===== config.mk =====
export PLATFORM = asap7
export DESIGN_NAME = ifetch_pair_flat
export DESIGN_NICKNAME = d
export VERILOG_FILES = /design/src/rtl/ifetch_pair_if.sv /design/src/rtl/ifetch_pair.sv /design/src/flat_wrapper.sv
export SDC_FILE = /design/constraint.sdc
export NUM_CORES = 1
export LEC_CHECK = 0
export BUFFER_PORTS_ARGS = -buffer_cell BUFx2_ASAP7_75t_R
export CELL_PAD_IN_SITES_DETAIL_PLACEMENT = 0
export CELL_PAD_IN_SITES_GLOBAL_PLACEMENT = 2
export CORE_ASPECT_RATIO = 1.5
export CORE_MARGIN = 2.5
export CORE_UTILIZATION = 37
export CORNER = TC
export CTS_CLUSTER_SIZE = 40
export DETAILED_ROUTE_END_ITERATION = 12
export PLACE_DENSITY = 0.79
export SLEW_MARGIN = 0
export SYNTH_ARGS = -nofsm -noshare
export SYNTH_HDL_FRONTEND = slang
export SYNTH_SLANG_ARGS = --single-unit

===== constraint.sdc =====
# times in ps, capacitances in fF
create_clock -name clk -period 332 [get_ports clk]
set_clock_uncertainty 5 [all_clocks]
set_input_delay 66.4 -clock clk [delete_from_list [all_inputs] [get_ports clk]]
set_output_delay 66.4 -clock clk [all_outputs]
set_load 0.5 [all_outputs]

===== src/rtl/ifetch_pair_if.sv =====
`default_nettype none
// ============================================================================
//  Module      : ifetch_pair_if
//  Description : Fetch-stage bundle: branch redirect, instruction memory
//                read port and decode-side pair handshake.
//                master = fetch stage, slave = surrounding pipeline/memory.
//  Revision    : 1.0  initial release
// ============================================================================
interface ifetch_pair_if #(
    parameter int PC_W = 9,
    parameter int IR_W = 16
);
    logic                  redirect_in;
    logic [PC_W-1:0]       redirect_pc_in;
    logic                  mem_rd_out;
    logic [PC_W-2:0]       mem_addr_out;
    logic [2*IR_W-1:0]     mem_rdata_in;
    logic                  dec_ready_in;
    logic                  pair_valid_out;
    logic [IR_W-1:0]       p0_IR_out;
    logic [IR_W-1:0]       p1_IR_out;
    logic [PC_W-1:0]       pc_out;
    logic                  ir0_invalid_out;
    logic                  fetch_next_out;

    modport master (
        input  redirect_in, redirect_pc_in, mem_rdata_in, dec_ready_in,
        output mem_rd_out, mem_addr_out, pair_valid_out, p0_IR_out,
               p1_IR_out, pc_out, ir0_invalid_out, fetch_next_out
    );

    modport slave (
        output redirect_in, redirect_pc_in, mem_rdata_in, dec_ready_in,
        input  mem_rd_out, mem_addr_out, pair_valid_out, p0_IR_out,
               p1_IR_out, pc_out, ir0_invalid_out, fetch_next_out
    );
endinterface
`default_nettype wire


===== src/rtl/ifetch_pair.sv =====
`default_nettype none
// ============================================================================
//  Module      : ifetch_pair
//  Description : Dual-issue instruction fetch. Owns the fetch PC, reads one
//                {p1,p0} pair per cycle from synchronous instruction memory,
//                buffers pairs in a 2-entry queue and presents them with a
//                valid/ready handshake. A redirect flushes the queue and any
//                in-flight read and restarts fetch at the (possibly odd)
//                target; an odd target marks p0 of the first pair invalid.
//                Optional macro IFETCH_PERF_EN adds saturating stall/flush
//                performance counters.
//  Revision    : 1.0  initial release
// ============================================================================
module ifetch_pair #(
    parameter int PC_W   = 9,
    parameter int IR_W   = 16,
    parameter int QDEPTH = 2
) (
    input  logic             clk,
    input  logic             rst,
    ifetch_pair_if.master    bus
`ifdef IFETCH_PERF_EN
    ,
    output logic [15:0]      perf_stall_out,
    output logic [15:0]      perf_flush_out
`endif
);

    localparam int c_cnt_w  = $clog2(QDEPTH + 1);
    localparam int c_idx_w  = (QDEPTH > 1) ? $clog2(QDEPTH) : 1;
    localparam int c_pair_w = 2 * IR_W;
    localparam logic [c_cnt_w:0] c_depth = (c_cnt_w + 1)'(QDEPTH);

    // fetch PC and skip flag for the next pair to be requested
    logic [PC_W-1:0]     r_fetch_pc;
    logic                r_skip;
    // tag of the read whose data arrives this cycle
    logic                r_inflight;
    logic [PC_W-1:0]     r_inflight_pc;
    logic                r_inflight_skip;
    // pair queue, entry 0 is the head
    logic [c_pair_w-1:0] r_q_ir   [QDEPTH];
    logic [PC_W-1:0]     r_q_pc   [QDEPTH];
    logic [QDEPTH-1:0]   r_q_skip;
    logic [c_cnt_w-1:0]  r_count;

    logic [c_pair_w-1:0] w_q_ir_nxt   [QDEPTH];
    logic [PC_W-1:0]     w_q_pc_nxt   [QDEPTH];
    logic [QDEPTH-1:0]   w_q_skip_nxt;
    logic [c_cnt_w-1:0]  w_count_nxt;
    logic [c_idx_w-1:0]  w_tail;

    logic                w_valid;
    logic                w_pop;
    logic                w_push;
    logic [c_cnt_w:0]    w_level;
    logic                w_issue;

    assign w_valid = (r_count != '0);
    // a redirect cancels the consume and the returning data
    assign w_pop   = w_valid & bus.dec_ready_in & ~bus.redirect_in;
    assign w_push  = r_inflight & ~bus.redirect_in;
    // slots committed for next cycle: the head being popped now frees its
    // slot, which is what sustains one pair per cycle with ready held high
    assign w_level = {1'b0, r_count} + (c_cnt_w + 1)'(r_inflight)
                   - (c_cnt_w + 1)'(w_pop);
    assign w_issue = ~rst & ~bus.redirect_in & (w_level < c_depth);

    assign bus.mem_rd_out      = w_issue;
    assign bus.mem_addr_out    = r_fetch_pc[PC_W-1:1];
    assign bus.pair_valid_out  = w_valid;
    assign bus.p0_IR_out       = w_valid ? r_q_ir[0][IR_W-1:0]        : '0;
    assign bus.p1_IR_out       = w_valid ? r_q_ir[0][c_pair_w-1:IR_W] : '0;
    assign bus.pc_out          = w_valid ? r_q_pc[0]                  : '0;
    assign bus.ir0_invalid_out = w_valid & r_q_skip[0];
    assign bus.fetch_next_out  = w_pop;

    // next queue contents: shift on pop, then append returning data at tail
    always_comb begin
        w_q_ir_nxt   = r_q_ir;
        w_q_pc_nxt   = r_q_pc;
        w_q_skip_nxt = r_q_skip;
        w_count_nxt  = r_count;
        w_tail       = c_idx_w'(r_count - c_cnt_w'(w_pop));
        if (bus.redirect_in) begin
            w_count_nxt = '0;
        end else begin
            if (w_pop) begin
                for (int i = 0; i < QDEPTH - 1; i++) begin
                    w_q_ir_nxt[i]   = r_q_ir[i+1];
                    w_q_pc_nxt[i]   = r_q_pc[i+1];
                    w_q_skip_nxt[i] = r_q_skip[i+1];
                end
            end
            if (w_push) begin
                w_q_ir_nxt[w_tail]   = bus.mem_rdata_in;
                w_q_pc_nxt[w_tail]   = r_inflight_pc;
                w_q_skip_nxt[w_tail] = r_inflight_skip;
            end
            w_count_nxt = r_count - c_cnt_w'(w_pop) + c_cnt_w'(w_push);
        end
    end

    // fetch PC, in-flight tag and queue registers
    always_ff @(posedge clk) begin
        if (rst) begin
            r_fetch_pc      <= '0;
            r_skip          <= 1'b0;
            r_inflight      <= 1'b0;
            r_inflight_pc   <= '0;
            r_inflight_skip <= 1'b0;
            r_count         <= '0;
            r_q_skip        <= '0;
            for (int i = 0; i < QDEPTH; i++) begin
                r_q_ir[i] <= '0;
                r_q_pc[i] <= '0;
            end
        end else begin
            r_q_ir   <= w_q_ir_nxt;
            r_q_pc   <= w_q_pc_nxt;
            r_q_skip <= w_q_skip_nxt;
            r_count  <= w_count_nxt;
            if (bus.redirect_in) begin
                r_fetch_pc <= {bus.redirect_pc_in[PC_W-1:1], 1'b0};
                r_skip     <= bus.redirect_pc_in[0];
                r_inflight <= 1'b0;
            end else begin
                r_inflight <= w_issue;
                if (w_issue) begin
                    r_inflight_pc   <= r_fetch_pc;
                    r_inflight_skip <= r_skip;
                    r_fetch_pc      <= r_fetch_pc + PC_W'(2);
                    r_skip          <= 1'b0;
                end
            end
        end
    end

`ifdef IFETCH_PERF_EN
    logic [15:0] r_perf_stall;
    logic [15:0] r_perf_flush;
    logic [16:0] w_flush_sum;

    // pairs discarded by a redirect: queued entries plus the stale read
    assign w_flush_sum = {1'b0, r_perf_flush} + 17'(r_count) + 17'(r_inflight);

    // saturating stall and flush counters
    always_ff @(posedge clk) begin
        if (rst) begin
            r_perf_stall <= '0;
            r_perf_flush <= '0;
        end else begin
            if (w_valid && !bus.dec_ready_in && (r_perf_stall != 16'hFFFF))
                r_perf_stall <= r_perf_stall + 16'd1;
            if (bus.redirect_in)
                r_perf_flush <= w_flush_sum[16] ? 16'hFFFF : w_flush_sum[15:0];
        end
    end

    assign perf_stall_out = r_perf_stall;
    assign perf_flush_out = r_perf_flush;
`endif

endmodule
`default_nettype wire

===== src/flat_wrapper.sv =====
// flat-port wrapper written by rule: the top's interface ports become plain ports
module ifetch_pair_flat 
#(
    parameter int PC_W   = 9,
    parameter int IR_W   = 16,
    parameter int QDEPTH = 2
)
  (clk, rst, bus_redirect_in, bus_redirect_pc_in, bus_mem_rdata_in, bus_dec_ready_in, bus_mem_rd_out, bus_mem_addr_out, bus_pair_valid_out, bus_p0_IR_out, bus_p1_IR_out, bus_pc_out, bus_ir0_invalid_out, bus_fetch_next_out);
  ifetch_pair_if #(.PC_W(PC_W), .IR_W(IR_W)) bus_i ();
  input  logic clk;
  input  logic rst;
  input wire logic [$bits(bus_i.redirect_in)-1:0] bus_redirect_in;
  input wire logic [$bits(bus_i.redirect_pc_in)-1:0] bus_redirect_pc_in;
  input wire logic [$bits(bus_i.mem_rdata_in)-1:0] bus_mem_rdata_in;
  input wire logic [$bits(bus_i.dec_ready_in)-1:0] bus_dec_ready_in;
  output wire logic [$bits(bus_i.mem_rd_out)-1:0] bus_mem_rd_out;
  output wire logic [$bits(bus_i.mem_addr_out)-1:0] bus_mem_addr_out;
  output wire logic [$bits(bus_i.pair_valid_out)-1:0] bus_pair_valid_out;
  output wire logic [$bits(bus_i.p0_IR_out)-1:0] bus_p0_IR_out;
  output wire logic [$bits(bus_i.p1_IR_out)-1:0] bus_p1_IR_out;
  output wire logic [$bits(bus_i.pc_out)-1:0] bus_pc_out;
  output wire logic [$bits(bus_i.ir0_invalid_out)-1:0] bus_ir0_invalid_out;
  output wire logic [$bits(bus_i.fetch_next_out)-1:0] bus_fetch_next_out;
  assign bus_i.redirect_in = bus_redirect_in;
  assign bus_i.redirect_pc_in = bus_redirect_pc_in;
  assign bus_i.mem_rdata_in = bus_mem_rdata_in;
  assign bus_i.dec_ready_in = bus_dec_ready_in;
  assign bus_mem_rd_out = bus_i.mem_rd_out;
  assign bus_mem_addr_out = bus_i.mem_addr_out;
  assign bus_pair_valid_out = bus_i.pair_valid_out;
  assign bus_p0_IR_out = bus_i.p0_IR_out;
  assign bus_p1_IR_out = bus_i.p1_IR_out;
  assign bus_pc_out = bus_i.pc_out;
  assign bus_ir0_invalid_out = bus_i.ir0_invalid_out;
  assign bus_fetch_next_out = bus_i.fetch_next_out;
  ifetch_pair #(.PC_W(PC_W), .IR_W(IR_W), .QDEPTH(QDEPTH)) u_core (.clk(clk), .rst(rst), .bus(bus_i));
endmodule

==> results of run 1 <==
-- per-stage QoR --
step	utilization (%)	area (um2)	hold WS (ps)	setup slack (ps)
after floorplan	-	78.21	51.30	59.00
after global placement	41.52	86.18	52.43	39.82
after detailed placement	41.52	86.18	53.36	37.98
after CTS	42.78	88.79	9.503	0.2064
after global routing	42.94	89.13	7.631	0.02723
final	42.94	89.13	11.73	7.301
-- registers in the layout, summed over array words and instances (netlist names) --
register,count
u_core.r_fetch_pc,8
u_core.r_inflight_pc,8
u_core.r_q_pc,17
u_core.r_inflight_skip,1
u_core.r_skip,1
u_core.r_inflight,1
u_core.r_count,2
u_core.r_q_ir,64
u_core.r_q_skip,2
-- routing by layer --
layer  GRT usage (%)  vias up  wire length [um]
M7                 0        -                 0
M5             2.227        0                89
M3             12.66      347               995
M2             12.54     3266               687
M1                 -     2288                 -
M6                 0        0                 0
M4             2.700       59               223
-- worst paths after layout --
check | slack (ps) | endpoint | cells after the start
max | 7 | bus_p0_IR_out[9] | 4
min reg2reg | 52 | u_core.r_q_skip[1] | 1
min | 12 | u_core.r_skip | 3
max reg2reg | 16 | u_core.r_q_ir[2] | 7
-- where the power goes --
part           total (uW)  internal (uW)  switching (uW)
clock network         223           95.0             127
logic                89.9           37.2            52.7
registers             395            384            10.8
-- cells in the mapped netlist, drive strengths merged --
cell	instances	area share [%]
DFFHQN	104	39
BUF	66	6.8
NOR2	56	6.3
INV	55	3.2
AND4	47	6.1
OR3	44	4.9
OA211	42	6.3
NAND2	40	4.5
AOI21	35	5.2
AO221	34	6.4
OA21	21	2.7
AOI211	19	4.3
AND2	7	0.86
AND3	5	0.56
AND5	4	0.60
OR2	4	0.45
AO21	3	0.34
AO32	3	0.45
OR4	3	0.39
OAI21	2	0.30
AO211	1	0.30
AO33	1	0.19
XNOR2	1	0.21
-- worst min-delay path: stages --
cell	delay, ps
BUFx2	15
NAND2x1	10
AOI21x1	10
-- repair_timing --
action,in CTS,in global routing
endpoints found under the setup margin,44,28
setup buffers,7,3
resized for setup,6,2
pin swaps,2,0
-- cell families (layout without fill, tap and decap cells) --
family	Yosys count	in the layout	synth area share, %
xor gates and xnor gates	1	1	0.2051
buffers and inverters	121	203	9.955
AOI/OAI and AO/OA	161	161	26.40
DFF	104	104	38.78
and+or+nand+nor	210	210	24.66
-- area by class of cell --
| type | instances | area, um2 | area share, % |
|---|---|---|---|
| Clock inverter | 3 | 0.2624 | 0.2945 |
| Timing Repair Buffer | 132 | 10.48 | 11.76 |
| Sequential cell | 104 | 30.36 | 34.06 |
| Tap cell | 130 | 3.791 | 4.253 |
| Inverter | 55 | 2.508 | 2.814 |
| Multi-Input combinational cell | 372 | 40.11 | 45.00 |
| Clock buffer | 13 | 1.618 | 1.816 |
==> results by group, run 1 <==
Final layout
  • Non-filler cells, final: 809
  • Ant diodes: 0
  • Net count, final: 719
  • Share of layout cells above drive strength 1: between 30% and 40%
  • Fill count: 1098
  • Most frequent cells in the layout: DFFHQNx1, BUFx2, NOR2x1, INVx1, AND4x1
  • Area grow syn2layout: 13.96%
  • Most common cell after layout, fill and taps aside: DFFHQNx1

Setup path
  • Crit-path cells: AND2x4 > BUFx10 > NOR2x1 > BUFx2
  • Critical Path Start: u_core.r_count[0]
  • Critical path arrival: between 200 and 300 ps
  • CP peak stage delay: ~71 ps
  • Required time of the critical path: around 260 ps
  • Critical Path Sink Type: primary output
  • CP Buf/Inv Count: 2
  • Crit Path Category: reg2out
  • CP top delay family: flip-flops
  • Worst Setup Start Kind: flop
  • FF-to-FF Start: u_core.r_count[0]
  • Crit-path max FO: 24
  • CP max-delay cell: DFFHQNx2

Clocking
  • CTS Buf Count: 9
  • H-tree depth: 3
  • Worst skew pair latency: about 68 ps
  • CTS Hold Bufs: 0
  • CTS tree: built
  • Root Buffer: BUFx4
  • CTS Buffer Depth: 2
  • Worst-path clk slew: slightly above 30 ps
  • CTS sink count: around 100

Floorplan
  • Core area: around 210 um2
  • Die width: approximately 17 um
  • Num rows: 65
  • Die height: about 23 um
  • Die Area: between 300 and 400 um2
  • Initial core utilization: a little under two fifths
  • Ports: approximately 100

Drt
  • TritonRoute pass-1 iters: 4
  • Post-route DRC: 0
  • DR vias: between 5k and 6k
  • Post-Route WL: around 2.0 mm
  • Routed len/inst: about 2.5 um
  • Vias per inst: 7.367
  • Antenna-violating nets left: 0
  • DRT iter0 DRCs: 210

Outcome
  • Outcome: finished clean

STA
  • Fmax: just over 3000 MHz
  • Crit path time final: 324.7 ps
  • Setup TNS: 0 ps
  • Slew margin rel.: about 61%
  • Endpoints failing setup: 0
  • Count of final hold-check violations: 0
  • RSZ-0062 raised after global routing: false
  • Worst-Margin Slew: around 120 ps
  • Final Max Slew Viols: 0
  • Final period util: a little over nine tenths

Yosys
  • Syn Area/Cell: between 0.1 and 0.15 um2
  • Mapped cell area: ~78 um2
  • Syn nets: 642
  • Register area share after synthesis: roughly 39%
  • #FFs+latches synth: around 100
  • Distinct cells, synth: 30
  • Ys Warns: 1
  • Synthesized instance count: 597

Pwr
  • Lkg Pwr: between 0.07 and 0.08 uW
  • Pwr/cell area: approximately 7900 nW/um2
  • Worst VDD drop: 2.056 mV
  • Final Power: about 710 uW

Min path
  • Min-Delay Startpoint: bus_redirect_pc_in[0]
  • Hold crit path type: in2reg

Place
  • Placed insts: between 700 and 800
  • Detailed Place HPWL: 1.410 mm
  • Port bufs: between 90 and 100
  • GP Congestion: roughly 0.52

GRT
  • Vias in the first global route: 5667
  • Largest net degree at the start of global routing: 50
  • GR Util All Layers: 6.208%
  • Global-route wire length before repair: between 3 and 4 mm
  • Gr ovfl total: 0

Flow run
  • Max Cap Viol: 0
Power figures use the tool's default switching activity.
==> run 2, diff against run 1 <==
--- a/config.mk
+++ b/config.mk
@@ -15,6 +15,7 @@
 export CTS_CLUSTER_SIZE = 40
 export DETAILED_ROUTE_END_ITERATION = 12
 export PLACE_DENSITY = 0.79
+export SETUP_SLACK_MARGIN = 15.0
 export SLEW_MARGIN = 0
 export SYNTH_ARGS = -nofsm -noshare
 export SYNTH_HDL_FRONTEND = slang
==> run 2 against run 1 <==
Core utilization rose by 0.21 points. Wire length increased by 1.1%. First-iteration DRC count down 0.48%. Non-clock buffer count unchanged. Final cell count unchanged. Fmax up 1.9%. Register-to-register slack improved by 4 ps. Die area stayed put. Sequential cell count unchanged. Via count shrank 0.12%. Combinational power up 2%.
==> results by group, run 2 (same netlist as run 1, synthesis figures left out) <==
Final layout
  • Fill count: 1096 (-0.18%)
  • Net count, final: 719 (unchanged)
  • Register Area: 30.36 um2 (unchanged)
  • Biggest regs: u_core.r_q_ir x64, u_core.r_q_pc x17
  • Share of layout cells above drive strength 1: 34.46% (unchanged)
  • Multi-input logic area: 40.11 um2 (unchanged)
  • Most common cell after layout, fill and taps aside: DFFHQNx1
  • Layout Cell Area excl Fill: 89.56 um2 (+0.49%)
  • Biggest register: u_core.r_q_ir
  • Ant diodes: 0 (unchanged)
  • Area grow syn2layout: 14.52%
  • Max reg flops: 64 (unchanged)
  • Most frequent cells in the layout: DFFHQNx1, BUFx2, NOR2x1, INVx1, AND4x1

Drt
  • Routed M2 length: 699 um (+1.7%)
  • Routed len/inst: 2.494 um (+1.1%)
  • Vias per inst: 7.358 (-0.12%)
  • DR WL M4: 222 um (-0.45%)
  • DRT iter0 DRCs: 209 (-0.48%)
  • WL M3: 1.006 mm (+1.1%)
  • TritonRoute pass-1 iters: 4 (unchanged)
  • Post-Route WL: 2.018 mm (+1.1%)
  • Antenna-violating nets left: 0 (unchanged)
  • DR vias: 5953 (-0.12%)
  • Post-route DRC: 0 (unchanged)

Outcome
  • Outcome: finished clean

Floorplan
  • Num rows: 65 (unchanged)
  • Initial core utilization: 37.68% (unchanged)
  • Die height: 22.81 um (unchanged)
  • Die Area: 384.7 um2 (unchanged)
  • Die width: 16.87 um (unchanged)
  • Ports: 98 (unchanged)
  • Core area: 207.5 um2 (unchanged)

Setup path
  • Crit Path Category: reg2out
  • CP Buf/Inv Count: 3 (+1)
  • Worst Setup Start Kind: flop
  • Required time of the critical path: 261 ps (about the same)
  • CP top delay family: flip-flops
  • CP peak stage delay: 70 ps (about the same)
  • CP max-delay cell: DFFHQNx2
  • Critical Path Sink Type: primary output
  • Flop-to-flop setup slack: 20 ps (+4 ps)
  • Critical path arrival: 247 ps (-6 ps)
  • Crit-path cells: BUFx3 > OAI21x1 > AO221x2 > INVx5 > BUFx6f
  • Crit-path max FO: 3 (-88%)

Clocking
  • CTS Buf Count: 9 (unchanged)
  • H-tree depth: 3 (unchanged)
  • CTS Buffer Depth: 2 (unchanged)
  • CTS sink count: 104 (unchanged)
  • CTS Hold Bufs: 0 (unchanged)
  • CTS tree: built
  • Worst skew pair latency: 67 ps (about the same)
  • Worst-path clk slew: 31 ps (about the same)
  • Root Buffer: BUFx4

Pwr
  • Lkg Pwr: 0.08126 uW (+1.6%)
  • Final Power: 709.2 uW (+0.24%)
  • Pwr/cell area: 7918 nW/um2 (-0.25%)
  • Worst VDD drop: 2.060 mV (+0.19%)

STA
  • Endpoints failing setup: 0 (unchanged)
  • RSZ-0062 raised after global routing: true
  • Fin Hold WS: 11.91 ps (+0.1842 ps)
  • Slew margin rel.: 60.06% (-1.4 points)
  • Count of final hold-check violations: 0 (unchanged)
  • Final Max Slew Viols: 0 (unchanged)
  • Crit path time final: 318.6 ps (-6.119 ps)
  • Worst-Margin Slew: 127.8 ps (+4.598 ps)
  • Fmax: 3139 MHz (+1.9%)
  • Setup TNS: 0 ps (unchanged)
  • Final period util: 95.96% (-1.8 points)

GRT
  • Vias in the first global route: 5685 (+0.32%)
  • Global-route wire length before repair: 3.116 mm (+1.0%)
  • GR Util All Layers: 6.282% (+0.074 points)
  • Largest net degree at the start of global routing: 50 (unchanged)
  • Gr ovfl total: 0 (unchanged)

Place
  • Detailed Place HPWL: 1.410 mm (unchanged)
  • Dpl cell area: 86.18 um2 (unchanged)
  • GP Congestion: 0.5211 (unchanged)
  • Port bufs: 97 (unchanged)

Flow run
  • Max Cap Viol: 0 (unchanged)

Min path
  • Hold crit path type: in2reg
==> run 2: metal layers <==
| layer | GRT usage (%) | vias to the layer above | share of wire, % |
|---|---|---|---|
| M7 | 0 | - | 0 |
| M6 | 0 | 0 | 0 |
| M5 | 2.227 | 0 | 4.4 |
| M4 | 2.864 | 57 | 11 |
| M3 | 12.90 | 339 | 50 |
| M2 | 12.49 | 3269 | 35 |
| M1 | - | 2288 | - |
==> run 2: layout make-up <==
cell class,count,area share (%)
tap,130,4.232
timing repair buffer,132,12.19
multi-input combinational,372,44.78
inverter,55,2.800
clock buffer,13,1.807
clock inverter,3,0.2930
sequential,104,33.89
==> run 2: metrics by stage <==
step / util, % / cells / setup WS, ps
after CTS: 43.02 / 808 / 6.367
after detailed placement: 41.52 / 783 / 37.98
after global placement: 41.52 / 783 / 39.82
after floorplan: - / 597 / 59.00
final: 43.15 / 809 / 13.42
after global routing: 43.15 / 809 / 1.921
==> run 2: power breakdown <==
| part | leakage (uW) | switching, uW | internal [uW] |
|---|---|---|---|
| registers | 0.0231 | 10.9 | 384 |
| logic | 0.0558 | 53.2 | 38.1 |
| clock network | 0.00237 | 128 | 95.0 |
| total | 0.0813 | 192 | 517 |
==> run 2: final timing paths <==
kind,to,startpoint,cells after the start
worst max register to register,u_core.r_q_ir[6],u_core.r_count[0],7
worst max-delay path,bus_mem_rd_out,u_core.r_count[0],5
worst min register to register,u_core.r_q_skip[1],u_core.r_inflight_skip,1
worst min-delay path,u_core.r_skip,bus_redirect_pc_in[0],3
==> run 2: repair_timing <==
action                     CTS  global route
pin swaps                    3             1
cloned                       1             0
hold endpoints to repair     0             0
setup endpoints to repair   45            82
resized for setup           13             5
setup buffers                8             1
==> run 2: worst reg2reg max path, stage by stage (launching register included) <==
cell	delay, ps
DFFHQNx2	70
BUFx3	28
BUFx3	21
OR2x2	26
OA21x2	23
BUFx4f	36
OR3x1	65
OA211x2	35
==> run 3, diff against run 2 <==
--- a/config.mk
+++ b/config.mk
@@ -10,11 +10,11 @@
 export CELL_PAD_IN_SITES_GLOBAL_PLACEMENT = 2
 export CORE_ASPECT_RATIO = 1.5
 export CORE_MARGIN = 2.5
-export CORE_UTILIZATION = 37
+export CORE_UTILIZATION = 40
 export CORNER = TC
 export CTS_CLUSTER_SIZE = 40
 export DETAILED_ROUTE_END_ITERATION = 12
-export PLACE_DENSITY = 0.79
+export PLACE_DENSITY = 0.85
 export SETUP_SLACK_MARGIN = 15.0
 export SLEW_MARGIN = 0
 export SYNTH_ARGS = -nofsm -noshare
==> constraint.sdc (replaced) <==
# times in ps, capacitances in fF
create_clock -name clk -period 368 [get_ports clk]
set_clock_uncertainty 5 [all_clocks]
set_input_delay 73.6 -clock clk [delete_from_list [all_inputs] [get_ports clk]]
set_output_delay 73.6 -clock clk [all_outputs]
set_load 0.5 [all_outputs]
==> run 3 against run 2 <==
Critical path depth stayed put. Die area is 5.6% lower. Critical endpoint is now bus_fetch_next_out. Sequential cell count is the same. Register-to-register slack better by 46 ps. Non-clock buffer count down 2. Largest cell class unchanged. Power decreased by 4.7%. Final area shrank 0.16%. Setup slack improved by 17 ps.
==> results by group, run 3 (same netlist as run 1, synthesis figures left out) <==
Outcome
  • Outcome: finished clean

Final layout
  • Ant diodes: 0 (unchanged)
  • Area grow syn2layout: 14.34%
  • Register Area: 30.36 um2 (unchanged)
  • Biggest regs: u_core.r_q_ir x64, u_core.r_q_pc x17
  • Most common cell after layout, fill and taps aside: DFFHQNx1
  • Most frequent cells in the layout: DFFHQNx1, BUFx2, NOR2x1, INVx1, AND4x1
  • Multi-input logic area: 40.11 um2 (unchanged)
  • Non-filler cells, final: 801 (-0.99%)
  • Fill count: 1000 (-8.8%)
  • Share of layout cells above drive strength 1: 33.97% (-0.49 points)
  • Net count, final: 717 (-0.28%)
  • Max reg flops: 64 (unchanged)
  • Biggest register: u_core.r_q_ir

Drt
  • DR WL M4: 188 um (-15%)
  • Post-route DRC: 0 (unchanged)
  • DR vias: 5855 (-1.6%)
  • Post-Route WL: 1.956 mm (-3.1%)
  • Antenna-violating nets left: 0 (unchanged)
  • Vias per inst: 7.310 (-0.66%)
  • DRT iter0 DRCs: 156 (-25%)
  • WL M3: 993 um (-1.3%)
  • Routed M2 length: 664 um (-5.0%)
  • Routed len/inst: 2.442 um (-2.1%)
  • TritonRoute pass-1 iters: 4 (unchanged)

STA
  • Final period util: 91.70%
  • Endpoints failing setup: 0 (unchanged)
  • RSZ-0062 raised after global routing: false
  • Worst-Margin Slew: 119.3 ps (-8.526 ps)
  • Setup TNS: 0 ps (unchanged)
  • Final WS setup: 30.54 ps (+17.12 ps)
  • Fmax: 2963 MHz
  • Crit path time final: 337.5 ps
  • Count of final hold-check violations: 0 (unchanged)
  • Slew margin rel.: 62.72% (+2.7 points)
  • Final Max Slew Viols: 0 (unchanged)

Floorplan
  • Initial core utilization: 41.20% (+3.5 points)
  • Die Area: 363.2 um2 (-5.6%)
  • Die height: 22.12 um (-3.0%)
  • Ports: 98 (unchanged)
  • Die width: 16.42 um (-2.7%)
  • Core area: 189.8 um2 (-8.5%)
  • Num rows: 62 (-4.6%)

Setup path
  • Critical Path Start: u_core.r_count[1]
  • Critical path arrival: 259 ps (+12 ps)
  • FF-to-FF Start: u_core.r_count[0]
  • Crit Path Category: reg2out
  • Worst Setup Start Kind: flop
  • Critical Path Sink Type: primary output
  • Crit-path max FO: 17 (+14)
  • Required time of the critical path: 289 ps (+29 ps)

Clocking
  • H-tree depth: 3 (unchanged)
  • CTS Buf Count: 9 (unchanged)
  • CTS tree: built
  • CTS Buffer Depth: 2 (unchanged)
  • Worst skew pair latency: 67 ps (about the same)
  • CTS sink count: 104 (unchanged)
  • Worst-path clk slew: 30 ps (about the same)
  • CTS Hold Bufs: 0 (unchanged)
  • Root Buffer: BUFx4

Pwr
  • Lkg Pwr: 0.08074 uW (-0.64%)
  • Pwr/cell area: 7557 nW/um2 (-4.6%)
  • Worst VDD drop: 2.462 mV (+19%)

Place
  • Placed insts: 777 (-0.77%)
  • GP Congestion: 0.5440 (+4.4%)
  • Port bufs: 97 (unchanged)
  • Detailed Place HPWL: 1.407 mm (-0.17%)
  • Worst slack, placed: 62.27 ps (+24.28 ps)

GRT
  • Vias in the first global route: 5498 (-3.3%)
  • Gr ovfl total: 0 (unchanged)
  • GR Util All Layers: 6.458% (+0.18 points)
  • Largest net degree at the start of global routing: 50 (unchanged)
  • Global-route wire length before repair: 2.977 mm (-4.5%)

Min path
  • Hold crit path type: in2reg
  • Min-Delay Startpoint: bus_redirect_pc_in[0]

Flow run
  • Max Cap Viol: 0 (unchanged)
==> run 3: stage by stage <==
stage | instance area, um2 | total power, uW | util, % | hold slack [ps]
6_report | 89.42 | 675.7 | 47.10 | 20.16
3_3_place_gp | 86.07 | 450.0 | 45.34 | 52.32
5_1_grt | 89.42 | 692.6 | 47.10 | 15.22
2_1_floorplan | 78.21 | 429.8 | - | 51.30
4_1_cts | 88.92 | 677.4 | 46.84 | 17.29
3_5_place_dp | 86.07 | 450.7 | 45.34 | 53.66
==> run 3: power by group <==
part           leakage (uW)  internal, uW  switching (uW)
Sequential           0.0231           347            9.94
Combinational        0.0544          33.6            47.3
Clock               0.00328           124             114
==> run 3: worst paths after layout <==
| check | endpoint | slack (ps) | cells past startpoint |
|---|---|---|---|
| max | bus_fetch_next_out | 31 | 5 |
| max reg2reg | u_core.r_q_ir[57] | 66 | 7 |
| min | u_core.r_skip | 20 | 3 |
| min reg2reg | u_core.r_q_skip[1] | 52 | 1 |
==> run 3: critical path, stage by stage, from the launching register on <==
cell and delay (ps):
DFFHQNx2 67, AND2x4 28, BUFx12f 21, OR3x1 37
INVx1 16, BUFx2 21
==> run 3: metal layers <==
metal	share of wire, %	track usage [%]	vias up
M3	51	13.56	328
M4	9.6	2.530	69
M7	0	0	-
M1	-	-	2284
M2	34	12.54	3172
M6	0	0	0
M5	5.6	2.739	2
==> run 3: what timing repair did <==
action	in CTS	in global routing
gates resized for setup	5	3
pin swaps	0	2
setup endpoints to repair	28	13
endpoints found under the hold margin	0	0
setup buffers	4	4
==> run 3: layout make-up <==
cell class                      count  share of cell area, %
Clock buffer                       15                  2.576
Tap cell                          124                  4.044
Inverter                           55                  2.772
Sequential cell                   104                  33.95
Timing Repair Buffer              130                  11.69
Clock inverter                      1                 0.1141
Multi-Input combinational cell    372                  44.86
